### src/rtl/cpu_pkg.sv
// Shared register-file types for the write, decode and register-file stages.
// Latency: n/a (types, constants and a pure combinational helper).
// Backpressure: n/a.
package cpu_pkg;

  localparam int REG_N = 16;
  localparam int REG_W = 16;
  localparam int IDX_W = $clog2(REG_N);

  typedef logic [IDX_W-1:0] reg_idx_t;
  typedef logic [REG_W-1:0] reg_data_t;

  // Read-port source select. The result bus is the youngest value, then the
  // registered write-back, then the architectural array.
  function automatic reg_data_t read_sel(
    input reg_idx_t  sel,
    input logic      exe_en,
    input reg_idx_t  exe_dst,
    input reg_data_t exe_out,
    input logic      we,
    input reg_idx_t  dst,
    input reg_data_t out,
    input reg_data_t arr_val
  );
    if (exe_en && exe_dst == sel) return exe_out;
    if (we && dst == sel)         return out;
    return arr_val;
  endfunction

endpackage

### src/rtl/reg_file_if.sv
// Pipeline-facing bundle of the register file: write-back, result bus, issue, read ports.
// Latency: n/a (wires only).
// Backpressure: issue_rdy tells the issuer whether issue_dst can take another pending write.
// master = pipeline side (drives write-back/result/issue/selects), slave = reg_file.
interface reg_file_if;
  import cpu_pkg::*;

  logic      we;
  reg_idx_t  dst;
  reg_data_t out;
  logic      exe_en;
  reg_idx_t  exe_dst;
  reg_data_t exe_out;
  logic      issue_en;
  reg_idx_t  issue_dst;
  logic      issue_rdy;
  reg_idx_t  rd_a_sel;
  reg_idx_t  rd_b_sel;
  reg_data_t rd_a_data;
  reg_data_t rd_b_data;
  logic      rd_a_ok;
  logic      rd_b_ok;
  logic      sb_err;

  modport master (
    output we, dst, out, exe_en, exe_dst, exe_out, issue_en, issue_dst,
           rd_a_sel, rd_b_sel,
    input  issue_rdy, rd_a_data, rd_b_data, rd_a_ok, rd_b_ok, sb_err
  );

  modport slave (
    input  we, dst, out, exe_en, exe_dst, exe_out, issue_en, issue_dst,
           rd_a_sel, rd_b_sel,
    output issue_rdy, rd_a_data, rd_b_data, rd_a_ok, rd_b_ok, sb_err
  );

endinterface

### src/rtl/reg_scoreboard.sv
// Per-register pending-write counters driving the read-port ok flags and issue_rdy.
// Latency: counters update on the next edge; ok/issue_rdy are combinational from them.
// Backpressure: issue_rdy low when issue_dst is saturated; an issue then is dropped and flags sb_err.
// Ports: cpu_clk/cpu_rst, issue_en/issue_dst, exe_en/exe_dst, rd_a_sel/rd_b_sel in;
//        ok_a/ok_b, issue_rdy, sb_err (sticky) out.
module reg_scoreboard
  import cpu_pkg::*;
#(
  parameter int CNT_W = 2
) (
  input  logic     cpu_clk,
  input  logic     cpu_rst,
  input  logic     issue_en,
  input  reg_idx_t issue_dst,
  input  logic     exe_en,
  input  reg_idx_t exe_dst,
  input  reg_idx_t rd_a_sel,
  input  reg_idx_t rd_b_sel,
  output logic     ok_a,
  output logic     ok_b,
  output logic     issue_rdy,
  output logic     sb_err
);

  localparam logic [CNT_W-1:0] CNT_MAX = '1;
  localparam logic [CNT_W-1:0] CNT_ONE = CNT_W'(1);

  logic [CNT_W-1:0] cnt     [REG_N];
  logic [CNT_W-1:0] cnt_nxt [REG_N];
  logic             err_set;

  // An issue and a completion on the same register cancel out; otherwise
  // the two events touch different counters and are applied independently.
  always_comb begin
    cnt_nxt = cnt;
    err_set = 1'b0;
    if (!(issue_en && exe_en && issue_dst == exe_dst)) begin
      if (issue_en) begin
        if (cnt[issue_dst] == CNT_MAX) err_set = 1'b1;
        else                           cnt_nxt[issue_dst] = cnt[issue_dst] + 1'b1;
      end
      if (exe_en) begin
        if (cnt[exe_dst] == '0) err_set = 1'b1;
        else                    cnt_nxt[exe_dst] = cnt[exe_dst] - 1'b1;
      end
    end
  end

  always_ff @(posedge cpu_clk or negedge cpu_rst) begin
    if (!cpu_rst) begin
      for (int i = 0; i < REG_N; i++) cnt[i] <= '0;
      sb_err <= 1'b0;
    end else begin
      cnt    <= cnt_nxt;
      sb_err <= sb_err | err_set;
    end
  end

  // A single outstanding write completing right now is forwarded, so the
  // read is current; with two or more in flight an older result still lands later.
  assign ok_a = (cnt[rd_a_sel] == '0) ||
                (cnt[rd_a_sel] == CNT_ONE && exe_en && exe_dst == rd_a_sel);
  assign ok_b = (cnt[rd_b_sel] == '0) ||
                (cnt[rd_b_sel] == CNT_ONE && exe_en && exe_dst == rd_b_sel);

  assign issue_rdy = (cnt[issue_dst] != CNT_MAX);

endmodule

### src/rtl/reg_file.sv
// Architectural register array with two forwarding read ports and an issue scoreboard.
// Latency: reads 0 cycles (combinational, forwarded); writes land in the array on the next edge.
// Backpressure: issue_rdy from the scoreboard; the write-back and result bus are never stalled.
// Ports: cpu_clk, cpu_rst (async active-low), bus (reg_file_if.slave).
module reg_file
  import cpu_pkg::*;
#(
  parameter int CNT_W = 2
) (
  input  logic       cpu_clk,
  input  logic       cpu_rst,
  reg_file_if.slave  bus
);

  reg_data_t regs [REG_N];

  always_ff @(posedge cpu_clk or negedge cpu_rst) begin
    if (!cpu_rst) begin
      for (int i = 0; i < REG_N; i++) regs[i] <= '0;
    end else if (bus.we) begin
      regs[bus.dst] <= bus.out;
    end
  end

  assign bus.rd_a_data = read_sel(bus.rd_a_sel, bus.exe_en, bus.exe_dst, bus.exe_out,
                                  bus.we, bus.dst, bus.out, regs[bus.rd_a_sel]);
  assign bus.rd_b_data = read_sel(bus.rd_b_sel, bus.exe_en, bus.exe_dst, bus.exe_out,
                                  bus.we, bus.dst, bus.out, regs[bus.rd_b_sel]);

  reg_scoreboard #(
    .CNT_W (CNT_W)
  ) u_sb (
    .cpu_clk   (cpu_clk),
    .cpu_rst   (cpu_rst),
    .issue_en  (bus.issue_en),
    .issue_dst (bus.issue_dst),
    .exe_en    (bus.exe_en),
    .exe_dst   (bus.exe_dst),
    .rd_a_sel  (bus.rd_a_sel),
    .rd_b_sel  (bus.rd_b_sel),
    .ok_a      (bus.rd_a_ok),
    .ok_b      (bus.rd_b_ok),
    .issue_rdy (bus.issue_rdy),
    .sb_err    (bus.sb_err)
  );

endmodule

### src/flat_wrapper.sv
// flat-port wrapper written by rule: the top's interface ports become plain ports
module reg_file_flat import cpu_pkg::*;
#(
  parameter int CNT_W = 2
)
  (cpu_clk, cpu_rst, bus_we, bus_dst, bus_out, bus_exe_en, bus_exe_dst, bus_exe_out, bus_issue_en, bus_issue_dst, bus_rd_a_sel, bus_rd_b_sel, bus_issue_rdy, bus_rd_a_data, bus_rd_b_data, bus_rd_a_ok, bus_rd_b_ok, bus_sb_err);
  reg_file_if bus_i ();
  input  logic cpu_clk;
  input  logic cpu_rst;
  input wire logic [$bits(bus_i.we)-1:0] bus_we;
  input wire logic [$bits(bus_i.dst)-1:0] bus_dst;
  input wire logic [$bits(bus_i.out)-1:0] bus_out;
  input wire logic [$bits(bus_i.exe_en)-1:0] bus_exe_en;
  input wire logic [$bits(bus_i.exe_dst)-1:0] bus_exe_dst;
  input wire logic [$bits(bus_i.exe_out)-1:0] bus_exe_out;
  input wire logic [$bits(bus_i.issue_en)-1:0] bus_issue_en;
  input wire logic [$bits(bus_i.issue_dst)-1:0] bus_issue_dst;
  input wire logic [$bits(bus_i.rd_a_sel)-1:0] bus_rd_a_sel;
  input wire logic [$bits(bus_i.rd_b_sel)-1:0] bus_rd_b_sel;
  output wire logic [$bits(bus_i.issue_rdy)-1:0] bus_issue_rdy;
  output wire logic [$bits(bus_i.rd_a_data)-1:0] bus_rd_a_data;
  output wire logic [$bits(bus_i.rd_b_data)-1:0] bus_rd_b_data;
  output wire logic [$bits(bus_i.rd_a_ok)-1:0] bus_rd_a_ok;
  output wire logic [$bits(bus_i.rd_b_ok)-1:0] bus_rd_b_ok;
  output wire logic [$bits(bus_i.sb_err)-1:0] bus_sb_err;
  assign bus_i.we = bus_we;
  assign bus_i.dst = bus_dst;
  assign bus_i.out = bus_out;
  assign bus_i.exe_en = bus_exe_en;
  assign bus_i.exe_dst = bus_exe_dst;
  assign bus_i.exe_out = bus_exe_out;
  assign bus_i.issue_en = bus_issue_en;
  assign bus_i.issue_dst = bus_issue_dst;
  assign bus_i.rd_a_sel = bus_rd_a_sel;
  assign bus_i.rd_b_sel = bus_rd_b_sel;
  assign bus_issue_rdy = bus_i.issue_rdy;
  assign bus_rd_a_data = bus_i.rd_a_data;
  assign bus_rd_b_data = bus_i.rd_b_data;
  assign bus_rd_a_ok = bus_i.rd_a_ok;
  assign bus_rd_b_ok = bus_i.rd_b_ok;
  assign bus_sb_err = bus_i.sb_err;
  reg_file #(.CNT_W(CNT_W)) u_core (.cpu_clk(cpu_clk), .cpu_rst(cpu_rst), .bus(bus_i));
endmodule
### config.mk
export PLATFORM = ihp-sg13g2
export DESIGN_NAME = reg_file_flat
export DESIGN_NICKNAME = d
export VERILOG_FILES = /design/src/rtl/cpu_pkg.sv /design/src/rtl/reg_file_if.sv /design/src/rtl/reg_scoreboard.sv /design/src/rtl/reg_file.sv /design/src/flat_wrapper.sv
export SDC_FILE = /design/constraint.sdc
export NUM_CORES = 1
export LEC_CHECK = 0
export ABC_AREA = 1
export ABC_CLOCK_PERIOD_IN_PS = 2700
export BUFFER_PORTS_ARGS = -buffer_cell sg13g2_buf_2
export CORE_ASPECT_RATIO = 2
export CORE_UTILIZATION = 62
export DETAILED_ROUTE_END_ITERATION = 12
export PLACE_DENSITY_LB_ADDON = 0.15
export SYNTH_ARGS = -nofsm -noshare
export SYNTH_HDL_FRONTEND = slang
export SYNTH_HIERARCHICAL = 1
export SYNTH_SLANG_ARGS = --single-unit
### constraint.sdc
create_clock -name cpu_clk -period 2.7 [get_ports cpu_clk]
set_input_delay 0.135 -clock cpu_clk [delete_from_list [all_inputs] [get_ports cpu_clk]]
set_output_delay 0.135 -clock cpu_clk [all_outputs]
set_load 0.05 [all_outputs]
==> results of run 1 <==
[stage by stage]
stage | area, um^2 | util | setup WS, ns | power (uW)
2_1_floorplan | 38900 | - | 1.29 | 9070
3_3_place_gp | 38400 | 0.618 | 0.590 | 9740
3_5_place_dp | 38400 | 0.618 | 0.524 | 9820
4_1_cts | 40700 | 0.655 | 0.633 | 13800
5_1_grt | 40700 | 0.655 | 0.464 | 14400
6_report | 40700 | 0.655 | 0.608 | 13900
[cell type report]
cell class	count	area (um^2)	share of cell area
Multi-Input combinational cell	2282	18900	0.466
Sequential cell	289	14200	0.348
Timing Repair Buffer	439	3390	0.0833
Clock buffer	50	2270	0.0558
Inverter	331	1920	0.0471
Clock inverter	1	5.44	0.000134
[worst min path at each step]
stage	depth (start not counted)	slack [ns]	endpoint
2_1_floorplan	0	0.23	u_core/regs[0]$_DFFE_PN0P_
3_3_place_gp	1	0.28	u_core/u_sb/sb_err$_DFF_PN0_
3_5_place_dp	2	0.28	u_core/regs[130]$_DFFE_PN0P_
4_1_cts	3	0.02	u_core/regs[85]$_DFFE_PN0P_
5_1_grt	3	0.02	u_core/regs[21]$_DFFE_PN0P_
6_report	3	0.07	u_core/regs[85]$_DFFE_PN0P_
[logic make-up (layout without fill, tap and decap cells)]
| group | Yosys count | after routing |
|---|---|---|
| AOI/OAI and AO/OA | 418 | 418 |
| xor gates and xnor gates | 9 | 9 |
| buffers and inverters | 585 | 821 |
| DFF | 289 | 289 |
| and+or+nand+nor | 1855 | 1855 |
[layout by cell type, fill, tap and decap left out, drive strengths merged]
master / n
inv: 332
nor3: 20
o21ai: 324
nand3b: 1
xnor2: 5
buf: 489
nand2: 1110
xor2: 4
dfrbpq: 289
a22oi: 11
a21oi: 77
a21o: 1
nand2b: 13
nor2b: 37
nor2: 181
nand4: 7
nor4: 4
and2: 2
a221oi: 5
nand3: 480
[power by group]
part           switching [uW]  internal [uW]
clock                    1330           2690
combinational            1710            828
sequential                395           6940
total                    3440          10500
[critical path: stages]
cell and delay [ns]:
buf_2 0.14, buf_2 0.20, buf_2 0.15, buf_1 0.19, buf_1 0.21, buf_1 0.17
nand2_1 0.08, nand2_1 0.05, nand3_1 0.09, nand3_1 0.07, nand3_1 0.15, nand2_1 0.12
nand2_1 0.07, buf_2 0.15
[metal layers]
metal   up-vias  GRT usage
Metal2    10310      0.402
Metal1    10719          -
Metal5        -          0
Metal3     1636      0.189
Metal4       48     0.0468
[registers in the layout, summed over array words and instances, names as in the netlist]
name,cells
u_core/regs,256
u_core/u_sb/cnt,32
u_core/u_sb/sb_err,1
==> results.md, run 1 <==
* Status: finished, final reports clean
* CTS Buffer Depth at 3
* CP max FO at 8
* Fillers at 3401
* CTS tree: done
* Avg WL per Cell at 28.5 um
* Post-synth net total at 3213
* NumNets Final at 3446
* DPL Wire Length at 78200 um
* Clock latency on the worst-skew pair at 0.27 ns
* Num tapcells at 0
* TritonCTS Buffers at 46
* DR top layer: Metal5
* Synth warn at 5
* Share of the clock period used by the worst path at 0.775
* Setup crit start kind: input pin
* Crit end category: output port
* Area delta synth->final at 4.49%
* Crit. Startpoint: bus_rd_b_sel[2]
* Worst setup path end: bus_rd_b_data[6]
* Final Hold Fails at 0
* Commonest cells post-synth: nand2_1 (1054), nand3_1 (480), o21ai_1 (324)
* Setup bufs post-CTS at 0
* Fin cells at 3392
* Largest family of logic cells by synthesized area: simple AND/OR/NAND/NOR gates
* Pins over their fanout limit at 0
* IO Pins at 93
* Worst EP required at 2.57 ns
* Initial DRC count at 2247
* Synth cell types at 31
* Register-to-register setup slack at 0.69 ns
* Compound-gate portion of the synthesized area at 0.0987
* Max Cap Viol at 0
* Most frequent cell after synthesis: nand2_1
* Vias per cell at 6.70
* RR Endpoint: u_core/u_sb/cnt[12]$_DFFE_PN0N_
* Seq/Total Area, Yosys at 0.364
* RR Startpoint: u_core/u_sb/cnt[2]$_DFFE_PN0N_
* Syn_area_per_cell at 12.3 um^2
* Largest net degree at the start of global routing at 9
* Gate Count Post-Synth at 3156
* Clk sinks at 289
* Worst slew pin tran at 0.545 ns
* Via Count at 22713
* Wire length on Metal2 at 45700 um
* Achievable frequency at 478 MHz
* Hold Startpoint: bus_out[5]
* Critical path class: input pin to output port
* Top cell type's share of synthesized area at 0.364
* Cell taking the most area after synthesis: dfrbpq_1
* DRC errors left at 0
* First drt pass iteration count at 7
* Leakage at 1.53 uW
* Arrival time at the worst endpoint at 1.96 ns
* Mapped Area at 0.0389 mm^2
* Synth Register Bits at 289
* Antenna diodes at 0
* Total Wirelength at 96800 um
* Post-CTS Resized at 0
* Routed wl Metal3 at 34800 um
* Die area at 0.0826 mm^2
* Initial core utilization at 0.627
* Row Count at 93
* DIE HEIGHT at 389 um
* Clock Skew at 0.00796 ns
* Die width at 212 um
* Routability-driven placement congestion ratio at 0.673
* TNS Setup at 0 ns
* Slew Viols, Final at 0
* RSZ-0062 raised after global routing: false
* All-Layer GR Usage at 0.153
* Port Buffers at 92
* Synth top area cells: dfrbpq_1 (36%), nand2_1 (20%), nand3_1 (11%)
* Cells after DPL at 3341
* Dominant synthesized flop cell: dfrbpq_1
* XOR/XNOR share of the synthesized area at 0.00336
* Initial antenna violation count at 0
* H-tree levels at 3
* CTS Hold Bufs at 0
* Final setup viols at 0
* Simple-gate share of the synthesized area at 0.384
* Grt ovf at 0
* Clock root cell: buf_16
* Core area at 0.0621 mm^2
* Worst Hold Class: input pin to register
* First-pass GRT wire length at 146000 um
* WHS at 0.0655 ns
* Pwr/cell area at 342 mW/mm^2
* Multiplexer share of the synthesized area at 0
* Fin crit period at 2.09 ns
* Routed wl Metal4 at 16100 um
* Clock-pin transition on the worst setup and hold timing paths at 0.02 ns
* Vias in the first global route at 20320
* Slew HR at 0.783
* Worst Reg2Reg Path Length in Cells at 14
* Detail Route Antenna Nets at 0
* Proportion of layout cells with a drive suffix above 1 at 0.0870
* VDD IR max at 18.3 mV
Note: power is estimated with default switching activity, not from simulation.
==> run 2, diff against run 1 <==
--- a/config.mk
+++ b/config.mk
@@ -5,11 +5,11 @@
 export SDC_FILE = /design/constraint.sdc
 export NUM_CORES = 1
 export LEC_CHECK = 0
-export ABC_AREA = 1
-export ABC_CLOCK_PERIOD_IN_PS = 2700
+export ABC_AREA = 0
+export ABC_CLOCK_PERIOD_IN_PS = 1900
 export BUFFER_PORTS_ARGS = -buffer_cell sg13g2_buf_2
 export CORE_ASPECT_RATIO = 2
-export CORE_UTILIZATION = 62
+export CORE_UTILIZATION = 56
 export DETAILED_ROUTE_END_ITERATION = 12
 export PLACE_DENSITY_LB_ADDON = 0.15
 export SYNTH_ARGS = -nofsm -noshare
==> constraint.sdc (replaced) <==
create_clock -name cpu_clk -period 1.9 [get_ports cpu_clk]
set_input_delay 0.095 -clock cpu_clk [delete_from_list [all_inputs] [get_ports cpu_clk]]
set_output_delay 0.095 -clock cpu_clk [all_outputs]
set_load 0.05 [all_outputs]
==> run 2 against run 1 <==
Combinational power grew 73%. Largest power group unchanged. Utilization is 2.7 points lower. Total power grew 55%. Sequential share of layout area is 4.1 points higher. Largest cell class unchanged.
==> results.md, run 2 <==
* Setup crit start kind: input pin (unchanged)
* Antenna diodes at 0 (unchanged)
* Most frequent cells in the layout: dfrbpq_1 (289), mux2_1 (273), buf_1 (230), mux4_1 (164), buf_2 (150) (was nand2_1 (1054), nand3_1 (480), buf_1 (333), o21ai_1 (324), inv_1 (307))
* Pwr/cell area at 590 mW/mm^2 (was 342 mW/mm^2)
* Synth Register Bits at 289 (unchanged)
* Synth top area cells: dfrbpq_1 (43%), mux4_1 (19%), mux2_1 (15%) (was dfrbpq_1 (36%), nand2_1 (20%), nand3_1 (11%))
* Avg WL per Cell at 47.9 um (was 28.5 um)
* Proportion of layout cells with a drive suffix above 1 at 0.132 (was 0.0870)
* Worst EP required at 1.80 ns (was 2.57 ns)
* Die width at 206 um (was 212 um)
* VDD IR max at 9.55 mV (was 18.3 mV)
* Vias in the first global route at 13724 (was 20320)
* Port Buffers at 92 (unchanged)
* All-Layer GR Usage at 0.141 (was 0.153)
* Detail Route Antenna Nets at 0 (unchanged)
* Largest register FFs at 256 (unchanged)
* Gate Count Post-Synth at 1456 (was 3156)
* Total Wirelength at 82900 um (was 96800 um)
* CP peak stage delay at 0.41 ns (was 0.21 ns)
* CTS tree: done (unchanged)
* H-tree levels at 3 (unchanged)
* Row Count at 90 (was 93)
* DRC errors left at 0 (unchanged)
* Final Hold Fails at 0 (unchanged)
* Fin crit period at 1.73 ns
* RSZ-0062 raised after global routing: false (unchanged)
* Register Area at 0.0142 mm^2 (unchanged)
* First drt pass iteration count at 5 (was 7)
* Biggest register: u_core/regs (unchanged)
* Core area at 0.0580 mm^2 (was 0.0621 mm^2)
* Final Core Density at 0.628 (was 0.655)
* Area delta synth->final at 11.3% (was 4.49%)
* Slew HR at 0.790 (was 0.783)
* CP max stage cell: nor2_1 (was buf_1)
* Cells after DPL at 1680 (was 3341)
* Vias per cell at 8.23 (was 6.70)
* Share of the clock period used by the worst path at 0.908
* Dominant synthesized flop cell: dfrbpq_1 (unchanged)
* Commonest non-fill, non-tap cell in the layout: dfrbpq_1 (was nand2_1)
* Syn_area_per_cell at 22.5 um^2 (was 12.3 um^2)
* Initial antenna violation count at 0 (unchanged)
* Fin cells at 1732 (was 3392)
* DPL Wire Length at 65200 um (was 78200 um)
* Synth cell types at 36 (was 31)
* CP Cell Sequence: buf_2 -> xor2_1 -> nor3_1 -> nand3_1 -> nor2_1 -> a221oi_1 -> buf_2 (was buf_2 -> buf_2 -> buf_2 -> buf_1 -> buf_1 -> buf_1 -> nand2_1 -> nand2_1 -> nand3_1 -> nand3_1 -> nand3_1 -> nand2_1 -> nand2_1 -> buf_2)
* Pins over their fanout limit at 0 (unchanged)
* IO Pins at 93 (unchanged)
* DIE HEIGHT at 377 um (was 389 um)
* Arrival time at the worst endpoint at 1.63 ns (was 1.96 ns)
* Clock root cell: buf_16 (unchanged)
* Crit end category: output port (unchanged)
* Seq/Total Area, Yosys at 0.433 (was 0.364)
* PnR Total Power at 21500 uW (was 13900 uW)
* Routability-driven placement congestion ratio at 0.634 (was 0.673)
* Clock Skew at 0.00294 ns (was 0.00796 ns)
* Via Count at 14262 (was 22713)
* Num tapcells at 0 (unchanged)
* Initial core utilization at 0.565 (was 0.627)
* Most frequent CP cell: buf_2
* NumNets Final at 1786 (was 3446)
* Worst Hold Class: input pin to register (unchanged)
* Fillers at 2668 (was 3401)
* TritonCTS Buffers at 46 (unchanged)
* CP top delay family: simple AND/OR/NAND/NOR gates (was buffers and inverters)
* TNS Setup at 0 ns (unchanged)
* CP max FO at 7 (was 8)
* Mapped Area at 0.0327 mm^2 (was 0.0389 mm^2)
* Worst slew pin tran at 0.526 ns (was 0.545 ns)
* Worst Path Buf+Inv at 2 (was 7)
* Top cell type's share of synthesized area at 0.433 (was 0.364)
* Initial DRC count at 1477 (was 2247)
* Post-CTS Resized at 0 (unchanged)
* Commonest cells post-synth: dfrbpq_1 (289), mux2_1 (273), mux4_1 (164) (was nand2_1 (1054), nand3_1 (480), o21ai_1 (324))
* First-pass GRT wire length at 119000 um (was 146000 um)
* Status: finished, final reports clean (unchanged)
* Leakage at 1.63 uW (was 1.53 uW)
* Max Cap Viol at 0 (unchanged)
* Footprint of the multi-input gates at 0.0164 mm^2 (was 0.0189 mm^2)
* Post-synth net total at 1513 (was 3213)
* Die area at 0.0776 mm^2 (was 0.0826 mm^2)
* Cell taking the most area after synthesis: dfrbpq_1 (unchanged)
* Clock-pin transition on the worst setup and hold timing paths at 0.02 ns (about the same)
* Final setup viols at 0 (unchanged)
* Regs by FF count: u_core/regs x256, u_core/u_sb/cnt x32, u_core/u_sb/sb_err x1 (unchanged)
* Clk sinks at 289 (unchanged)
* Clock latency on the worst-skew pair at 0.27 ns (about the same)
* Slew Viols, Final at 0 (unchanged)
* Largest net degree at the start of global routing at 9 (unchanged)
* Synth warn at 5 (unchanged)
* CTS Buffer Depth at 3 (unchanged)
* Grt ovf at 0 (unchanged)
* Achievable frequency at 580 MHz
* Critical path class: input pin to output port (unchanged)
* Most frequent cell after synthesis: dfrbpq_1 (was nand2_1)
-- run 2: report_power, final --
group	switching (uW)	internal, uW
registers	1130	10300
clock network	1890	3830
logic	2110	2270
-- run 2: cells by family (layout without fill, tap and decap cells) --
| kind of cell | after synthesis | count (layout) | synth area share |
|---|---|---|---|
| AO/OA/AOI/OAI | 189 | 189 | 0.0645 |
| XOR/XNOR | 28 | 28 | 0.0124 |
| buffers and inverters | 218 | 494 | 0.0667 |
| flip-flops | 289 | 289 | 0.433 |
| multiplexers | 437 | 437 | 0.342 |
| AND/OR/NAND/NOR | 295 | 295 | 0.0815 |
-- run 2: stage by stage --
stage | setup slack, ns | area [um^2] | hold WS [ns]
after global placement | 0.183 | 34100 | 0.296
after CTS | 0.123 | 36400 | 0.0151
after global routing | 0.0179 | 36400 | 0.0175
after detailed placement | 0.131 | 34100 | 0.292
after floorplan | 0.459 | 32700 | 0.192
final | 0.175 | 36400 | 0.0553
-- run 2: final timing paths --
path | from | end | slack (ns) | cells past startpoint
setup / recovery | bus_rd_a_sel[3] | bus_rd_a_data[4] | 0.17 | 7
hold / removal | bus_out[10] | u_core/regs[186]$_DFFE_PN0P_ | 0.06 | 2
setup reg to reg | u_core/u_sb/cnt[24]$_DFFE_PN0N_ | u_core/u_sb/cnt[24]$_DFFE_PN0N_ | 0.20 | 7
hold reg to reg | u_core/u_sb/sb_err$_DFF_PN0_ | u_core/u_sb/sb_err$_DFF_PN0_ | 0.30 | 2
max in group asynchronous | cpu_rst | u_core/regs[2]$_DFFE_PN0P_ | 1.08 | 4
min in group asynchronous | cpu_rst | u_core/regs[206]$_DFFE_PN0P_ | 0.10 | 1
-- run 2: worst register-to-register path: stages, from the launching register on --
cell and delay (ns):
dfrbpq_1 0.29, mux4_1 0.27, mux2_1 0.17, o21ai_1 0.25, buf_1 0.21, nor2_1 0.11, mux2_1 0.14, o21ai_1 0.12
-- run 2: cell type report --
cell class | count | area share
Inverter | 47 | 0.00707
Clock inverter | 1 | 0.000149
Sequential cell | 289 | 0.389
Multi-Input combinational cell | 949 | 0.450
Timing Repair Buffer | 396 | 0.0921
Clock buffer | 50 | 0.0623
-- run 2: routing by layer --
layer | GRT usage | wire (um) | share of wire
Metal4 | 0.0372 | 10500 | 0.13
Metal2 | 0.374 | 42300 | 0.51
Metal5 | 0 | 183 | 0.0022
Metal3 | 0.176 | 29800 | 0.36
-- run 2: repair_timing --
item                      4_1_cts  5_1_grt
hold buffers                    1        0
hold endpoints to repair        1        0
setup buffers                   0        0
